File: src/rtl/frame_transmitter_if.sv
// frame_transmitter_if: gate-set inputs and serializer-side beat outputs of frame_transmitter
interface frame_transmitter_if #(
   parameter int FLIT_WIDTH = 8,
   parameter int GATE_WIDTH = 4,
   parameter int GATE_FOLDS = 2
);
   logic                             i_start;
   logic                             i_stall;
   logic [FLIT_WIDTH-1:0]            i_dt [GATE_WIDTH];
   logic [GATE_WIDTH-1:0]            i_vl;
   logic [GATE_WIDTH-1:0]            i_cr;
   logic [FLIT_WIDTH*GATE_FOLDS-1:0] o_tx;
   logic                             o_busy;
   logic                             o_adone;
   logic                             o_done;
   modport master (
      output i_start, i_stall, i_dt, i_vl, i_cr,
      input  o_tx, o_busy, o_adone, o_done
   );
   modport slave (
      input  i_start, i_stall, i_dt, i_vl, i_cr,
      output o_tx, o_busy, o_adone, o_done
   );
endinterface

File: src/rtl/frame_transmitter.sv
// frame_transmitter: folds header, valid data flits and (with TX_CHECKSUM_EN) an XOR checksum flit into registered beats
module frame_transmitter #(
   parameter int FLIT_WIDTH = 8,
   parameter int GATE_WIDTH = 4,
   parameter int GATE_FOLDS = 2
) (
   input  logic               i_clk,
   input  logic               i_rst,
   frame_transmitter_if.slave bus
);
   localparam int HEADER_SIZE  = 1 + 2 * GATE_WIDTH;
   localparam int HEADER_FLITS = (HEADER_SIZE + FLIT_WIDTH - 1) / FLIT_WIDTH;
`ifdef TX_CHECKSUM_EN
   localparam int P = 1;
`else
   localparam int P = 0;
`endif
   localparam int MAX_BEATS = (HEADER_FLITS + GATE_WIDTH + P + GATE_FOLDS - 1) / GATE_FOLDS;
   localparam int SLOTS     = MAX_BEATS * GATE_FOLDS;
   localparam int CW        = MAX_BEATS > 1 ? $clog2(MAX_BEATS) : 1;
   localparam int PW        = $clog2(GATE_WIDTH + 1);
   localparam int SW        = SLOTS > 1 ? $clog2(SLOTS) : 1;
   localparam int HW        = HEADER_FLITS * FLIT_WIDTH;
   localparam int BW        = FLIT_WIDTH * GATE_FOLDS;

   typedef enum logic {IDLE, SEND} state_t;

   state_t                state_q, state_d;
   logic [CW-1:0]         cnt_q, cnt_d;
   logic [GATE_WIDTH-1:0] vl_q, vl_d, cr_q, cr_d;
   logic [FLIT_WIDTH-1:0] dt_q [GATE_WIDTH];
   logic [FLIT_WIDTH-1:0] dt_d [GATE_WIDTH];
   logic [BW-1:0]         tx_q, tx_d;
   logic                  adone_q, adone_d, done_q, done_d;

   logic                  accept, adv;
   logic [GATE_WIDTH-1:0] src_vl, src_cr;
   logic [FLIT_WIDTH-1:0] src_dt [GATE_WIDTH];
   logic [HW-1:0]         hdr;
   logic [PW-1:0]         pop;
   logic [PW-1:0]         pref [GATE_WIDTH];
   logic [FLIT_WIDTH-1:0] flits [SLOTS];
   logic [SW-1:0]         idx;
   logic [CW:0]           beats;
   logic [CW-1:0]         nb;
   logic [BW-1:0]         beat_tx;
`ifdef TX_CHECKSUM_EN
   logic [FLIT_WIDTH-1:0] csum;
`endif

   assign accept = bus.i_start && (state_q == IDLE || (done_q && !bus.i_stall));
   assign adv    = accept || (state_q == SEND && !bus.i_stall);

   // Build the dense frame of whichever gate set the next beat belongs to and pick that beat
   always_comb begin
      src_vl = accept ? bus.i_vl : vl_q;
      src_cr = accept ? bus.i_cr : cr_q;
      for (int g = 0; g < GATE_WIDTH; g++) src_dt[g] = accept ? bus.i_dt[g] : dt_q[g];
      hdr = HW'({1'b1, src_vl, src_cr}) << (HW - HEADER_SIZE);
      pop = '0;
      for (int g = 0; g < GATE_WIDTH; g++) begin
         pref[g] = pop;
         pop     = pop + PW'(src_vl[g]);
      end
      flits = '{default: '0};
      for (int k = 0; k < HEADER_FLITS; k++) flits[k] = hdr[HW-1-k*FLIT_WIDTH -: FLIT_WIDTH];
      for (int g = 0; g < GATE_WIDTH; g++) begin
         idx = SW'(HEADER_FLITS) + SW'(pref[g]);
         if (src_vl[g]) flits[idx] = src_dt[g];
      end
`ifdef TX_CHECKSUM_EN
      csum = '0;
      for (int k = 0; k < HEADER_FLITS; k++) csum = csum ^ hdr[HW-1-k*FLIT_WIDTH -: FLIT_WIDTH];
      for (int g = 0; g < GATE_WIDTH; g++) csum = csum ^ (src_vl[g] ? src_dt[g] : '0);
      idx = SW'(HEADER_FLITS) + SW'(pop);
      flits[idx] = csum;
`endif
      beats   = (CW+1)'((HEADER_FLITS + int'(pop) + P + GATE_FOLDS - 1) / GATE_FOLDS);
      nb      = accept ? '0 : cnt_q + CW'(1);
      beat_tx = '0;
      for (int s = 0; s < GATE_FOLDS; s++) begin
         idx = SW'(int'(nb) * GATE_FOLDS + s);
         beat_tx[BW-1-s*FLIT_WIDTH -: FLIT_WIDTH] = flits[idx];
      end
   end

   // Next state, snapshot capture and next registered beat/flags; everything holds while stalled
   always_comb begin
      state_d = state_q;
      cnt_d   = cnt_q;
      vl_d    = vl_q;
      cr_d    = cr_q;
      dt_d    = dt_q;
      tx_d    = tx_q;
      adone_d = adone_q;
      done_d  = done_q;
      if (accept) begin
         vl_d = bus.i_vl;
         cr_d = bus.i_cr;
         dt_d = bus.i_dt;
      end
      if (adv) begin
         state_d = (accept || !done_q) ? SEND : IDLE;
         cnt_d   = state_d == SEND ? nb : '0;
         tx_d    = state_d == SEND ? beat_tx : '0;
         done_d  = state_d == SEND && {1'b0, nb} == beats - (CW+1)'(1);
         adone_d = state_d == SEND && (beats == (CW+1)'(1) || {1'b0, nb} == beats - (CW+1)'(2));
      end
   end

   // State and output registers; reset aborts any frame in flight
   always_ff @(posedge i_clk or negedge i_rst) begin
      if (!i_rst) begin
         state_q <= IDLE;
         cnt_q   <= '0;
         vl_q    <= '0;
         cr_q    <= '0;
         dt_q    <= '{default: '0};
         tx_q    <= '0;
         adone_q <= 1'b0;
         done_q  <= 1'b0;
      end else begin
         state_q <= state_d;
         cnt_q   <= cnt_d;
         vl_q    <= vl_d;
         cr_q    <= cr_d;
         dt_q    <= dt_d;
         tx_q    <= tx_d;
         adone_q <= adone_d;
         done_q  <= done_d;
      end
   end

   assign bus.o_tx    = tx_q;
   assign bus.o_busy  = state_q == SEND;
   assign bus.o_adone = adone_q;
   assign bus.o_done  = done_q;
endmodule
File: src/flat_wrapper.sv
// flat-port wrapper written by rule: the top's interface ports become plain ports
module frame_transmitter_flat 
#(
   parameter int FLIT_WIDTH = 8,
   parameter int GATE_WIDTH = 4,
   parameter int GATE_FOLDS = 2
)
  (i_clk, i_rst, bus_i_start, bus_i_stall, bus_i_dt, bus_i_vl, bus_i_cr, bus_o_tx, bus_o_busy, bus_o_adone, bus_o_done);
  frame_transmitter_if #(.FLIT_WIDTH(FLIT_WIDTH), .GATE_WIDTH(GATE_WIDTH), .GATE_FOLDS(GATE_FOLDS)) bus_i ();
  input  logic i_clk;
  input  logic i_rst;
  input wire logic [$bits(bus_i.i_start)-1:0] bus_i_start;
  input wire logic [$bits(bus_i.i_stall)-1:0] bus_i_stall;
  input wire logic [$bits(bus_i.i_dt)-1:0] bus_i_dt;
  input wire logic [$bits(bus_i.i_vl)-1:0] bus_i_vl;
  input wire logic [$bits(bus_i.i_cr)-1:0] bus_i_cr;
  output wire logic [$bits(bus_i.o_tx)-1:0] bus_o_tx;
  output wire logic [$bits(bus_i.o_busy)-1:0] bus_o_busy;
  output wire logic [$bits(bus_i.o_adone)-1:0] bus_o_adone;
  output wire logic [$bits(bus_i.o_done)-1:0] bus_o_done;
  assign bus_i.i_start = bus_i_start;
  assign bus_i.i_stall = bus_i_stall;
  assign bus_i.i_dt = {>>{bus_i_dt}};
  assign bus_i.i_vl = bus_i_vl;
  assign bus_i.i_cr = bus_i_cr;
  assign bus_o_tx = bus_i.o_tx;
  assign bus_o_busy = bus_i.o_busy;
  assign bus_o_adone = bus_i.o_adone;
  assign bus_o_done = bus_i.o_done;
  frame_transmitter #(.FLIT_WIDTH(FLIT_WIDTH), .GATE_WIDTH(GATE_WIDTH), .GATE_FOLDS(GATE_FOLDS)) u_core (.i_clk(i_clk), .i_rst(i_rst), .bus(bus_i));
endmodule
File: config.mk
export PLATFORM = ihp-sg13g2
export DESIGN_NAME = frame_transmitter_flat
export DESIGN_NICKNAME = d
export VERILOG_FILES = /design/src/rtl/frame_transmitter_if.sv /design/src/rtl/frame_transmitter.sv /design/src/flat_wrapper.sv
export SDC_FILE = /design/constraint.sdc
export NUM_CORES = 1
export LEC_CHECK = 0
export CORE_AREA = 24 24 131 187
export DETAILED_ROUTE_END_ITERATION = 12
export DIE_AREA = 0 0 155 211
export DONT_BUFFER_PORTS = 1
export SYNTH_ARGS = -nofsm -noshare
export SYNTH_HDL_FRONTEND = slang
export SYNTH_SLANG_ARGS = --single-unit
File: constraint.sdc
create_clock -name i_clk -period 4.3 [get_ports i_clk]
set_clock_uncertainty 0.2 [all_clocks]
set_input_delay 0.43 -clock i_clk [delete_from_list [all_inputs] [get_ports i_clk]]
set_output_delay 0.43 -clock i_clk [all_outputs]
set_load 0.05 [all_outputs]
==> metrics list <==
- The run finished, with violations left.
- Violated checks: max-fanout violations
- Effective utilization at floorplan: a little over two fifths
* HPWL reported at the end of detailed placement: 13800 um
- After clock tree synthesis, the repair step resized 0 gates.
* H-tree levels: 4
* Wire length of the first global-routing pass: 26800 um
- Each instance of the synthesized netlist takes up on average 16.1 sq um.
* Clock transition time at the flip-flop clock pins of the worst setup and hold paths: roughly 30 ps
* Compound-Gate Fraction of Synth Area: 15.2%
* Proportion of synthesized chip area in sequential cells: ~40%
- After floorplanning, the core was sized to cover 16900 sq um.
* Clock latency on the worst-skew pair: 300 ps
* GPL Wtd Cong: 0.530
- After synthesis, the largest family of logic cells by area is simple AND/OR/NAND/NOR gates.
* Yosys reg bits: 61
- Hold repair after CTS inserted 0 buffers.
* DRC Markers: 0
* RSZ-0062 raised after global routing: no
- Simple-Gate Fraction of Synth Area: 21.0%
* Remaining global-route overflow: 0
* Max Fclk: 471 MHz
* Die span in y: 211 um
- Final-report max-slew violation count: 0
- By startpoint and endpoint, the worst setup path is classified as register to register.
* Cell count of the worst reg-to-reg path: 8
* Area share of xor/xnor cells in the synthesized design: 0.785%
- Synth-to-layout area growth: 6.82%
- The count of nets left with antenna violations once routing finished came out at 0.
- The die is around 160 um wide.
- Max FO, Critical Path: 8
- Power consumption: 3.14 mW
- Max-fanout violation count: 1
- Detailed routing inserted a total of 3579 vias.
- Number of antenna violations at the first check in global routing: 0
- Broken down by cell family, the worst path's largest delay share belongs to buffers and inverters.
* Well Taps: 0
- Dividing the detail-routed via count by the number of cells gives 7.71.
- The largest individual stage delay along the critical path comes from the cell sg13g2_dfrbpq_1.
* Overall die area: around 33000 sq um
* Number of buffers on the longest clock path: 2
- Number of I/O pins: 63
* Least-Margin Pin Slew: 643 ps
- Pwr/cell area: 398 nW/um^2
* WL final: 17800 um
- Number of rows in the core area: 42
- Final min period: 2120 ps
* Number of antenna cells inserted: 0
- Count of max-cap constraint violations: 0
- Cell count along the critical path: 8
- Fill cells in the final layout number 999.
* TritonCTS sink count: between 60 and 70
- Clock tree root buffer cell: sg13g2_buf_8
* Buffers added on ports: 0
* Min-delay worst type: primary input to asynchronous set/reset pin
- Count of buffering cells on the critical path with inverters included: 3
- The analysis attributes to cell leakage a power of 614 nW.
- TritonCTS built the clock tree.
- Count of unique library cells instantiated by Yosys: 35
- TritonCTS created 17 clock buffers.
- VDD sags by at most 0.00329 V.
- For this run, the post-layout net count is roughly 510.
- Category of the worst setup path capture point: register
- Setup violators final: 0
- Fraction of the cycle the final worst path needs: between 40% and 50%
- Walking the worst path, the cells encountered are inv_2, o21ai_1, buf_1, buf_1, mux2_1, a21o_1, or4_1, a21o_1.
* Data required time at the worst endpoint: ~4300 ps
- Highest-count cells in the layout ignoring fill and taps: sg13g2_mux2_1, sg13g2_dfrbpq_1, sg13g2_and2_1, sg13g2_nand2_1, sg13g2_o21ai_1
* Number of failing hold endpoints at the final stage: 0
* Gate Count Post-Synth: 460
* Headroom to the max-slew limit: 74.3%
- Entering global routing, the biggest net connects 62 pins.
* Via count of the first global-routing pass: 3562
* First-pass detailed-route iteration total: 4
- Fraction of final layout cells with drive strength greater than 1: 5.17%
- Global routing used 7.68% of the available tracks across all layers.
* Arrival time worst endpoint: 2100 ps
- Dividing the detail-routed wire length by the instance count gives 38.3 um.
- The worst setup path is launched from a register.
- The number of setup buffers added after CTS is 0.
- Summed instance area of the synthesized netlist: 7400 sq um
* Net count of the mapped netlist: ~500
* Setup TNS Final: 0 ps
- Detailed Route Iter0 Violations: 359
- Post-synthesis mux area share: 15.2%
- In this design, the stage delay of the slowest critical-path cell is 400 ps.
- For this run, the leading register cell type out of synthesis is sg13g2_dfrbpq_1.
- For this run, the number of Yosys warnings is 1.
==> routing by layer <==
layer,vias up,global-route usage [%],routed length [um]
Metal5,-,0,28
Metal4,2,0.785,1810
Metal3,192,11.1,7510
Metal2,1692,19.8,8430
Metal1,1693,-,-
==> power by group <==
part | total [mW] | switching [mW] | internal (mW)
Sequential | 1.39 | 0.245 | 1.14
Clock | 0.766 | 0.208 | 0.558
Combinational | 0.986 | 0.548 | 0.438
==> final timing paths <==
| check | from | endpoint | slack [ps] |
|---|---|---|---|
| worst max-delay path | u_core.bus.o_busy$_DFFE_PN0P_ | u_core.bus.o_tx[13]$_DFFE_PN0P_ | 2180 |
| worst min-delay path | i_rst | u_core.bus.o_busy$_DFFE_PN0P_ | 40 |
| worst max register to register | u_core.bus.o_busy$_DFFE_PN0P_ | u_core.bus.o_tx[13]$_DFFE_PN0P_ | 2180 |
| worst min register to register | u_core.dt_q[1]$_DFFE_PN0P_ | u_core.dt_q[1]$_DFFE_PN0P_ | 110 |
| max in group asynchronous | i_rst | u_core.dt_q[6]$_DFFE_PN0P_ | 3810 |
| min in group i_clk | bus_i_dt[28] | u_core.dt_q[28]$_DFFE_PN0P_ | 60 |
==> per-stage QoR <==
| stage | cells | setup WS, ps | cell area, sq um | util (%) | hold WS (ps) |
|---|---|---|---|---|---|
| floorplan | 460 | 2480 | 7400 | - | 96.8 |
| CTS | 464 | 2150 | 7900 | 46.7 | 37.2 |
| global route | 464 | 1990 | 7900 | 46.7 | 27.7 |
| finish | 464 | 2180 | 7900 | 46.7 | 40.2 |
| global placement | 444 | 2150 | 7130 | 42.2 | 108 |
| detailed placement | 444 | 2110 | 7130 | 42.2 | 109 |
==> flip-flops by register name, indices dropped and copies added (netlist names) <==
signal,flops
u_core.bus.o_tx,16
u_core.vl_q,4
u_core.cr_q,4
u_core.bus.o_adone,1
u_core.dt_q,32
u_core.cnt_q,2
u_core.bus.o_busy,1
u_core.bus.o_done,1
==> worst reg2reg max path: cells and delay by family (launching register included) <==
kind | cells | stage delay (ps)
buffers and inverters | 3 | 660
DFF | 1 | 400
AOI/OAI and AO/OA | 3 | 380
muxes | 1 | 210
and+or+nand+nor | 1 | 160
==> cells in the mapped netlist (2+ instances only) <==
cell type,n,share of area (%)
sg13g2_buf_1,18,1.8
sg13g2_or4_1,2,0.39
sg13g2_a21oi_1,15,1.8
sg13g2_nand4_1,9,1.3
sg13g2_inv_1,14,1.0
sg13g2_nor2b_1,5,0.61
sg13g2_mux2_1,61,15
sg13g2_o21ai_1,30,3.7
sg13g2_nor2_1,22,2.2
sg13g2_nand2_1,35,3.4
sg13g2_and2_1,39,4.8
sg13g2_and3_1,4,0.69
sg13g2_nand2b_1,11,1.3
sg13g2_dfrbpq_1,61,40
sg13g2_a22oi_1,22,3.2
sg13g2_xor2_1,2,0.39
sg13g2_buf_4,5,0.98
sg13g2_nand3b_1,3,0.52
sg13g2_nand3_1,19,2.3
sg13g2_and4_1,2,0.39
sg13g2_buf_2,15,1.8
sg13g2_or2_1,3,0.37
sg13g2_xnor2_1,2,0.39
sg13g2_inv_2,2,0.20
sg13g2_or3_1,2,0.34
sg13g2_a21o_1,18,3.1
sg13g2_nor3_1,12,1.5
sg13g2_buf_8,5,1.6
sg13g2_a221oi_1,16,3.1
==> layout make-up <==
type,count,area (sq um),area share (%)
clock inverters,3,16.3,0.207
clock buffers,17,749,9.49
flip-flops and latches,61,2990,37.8
multi-input cells,340,3860,48.9
repair buffers,27,196,2.48
inverters,16,90.7,1.15
==> kinds of logic after synthesis <==
family,after synthesis
buffers and inverters,59
and+or+nand+nor,172
muxes,62
DFF,61
xor gates and xnor gates,4
AOI/OAI and AO/OA,102
Note: power is estimated with default switching activity, not from simulation.
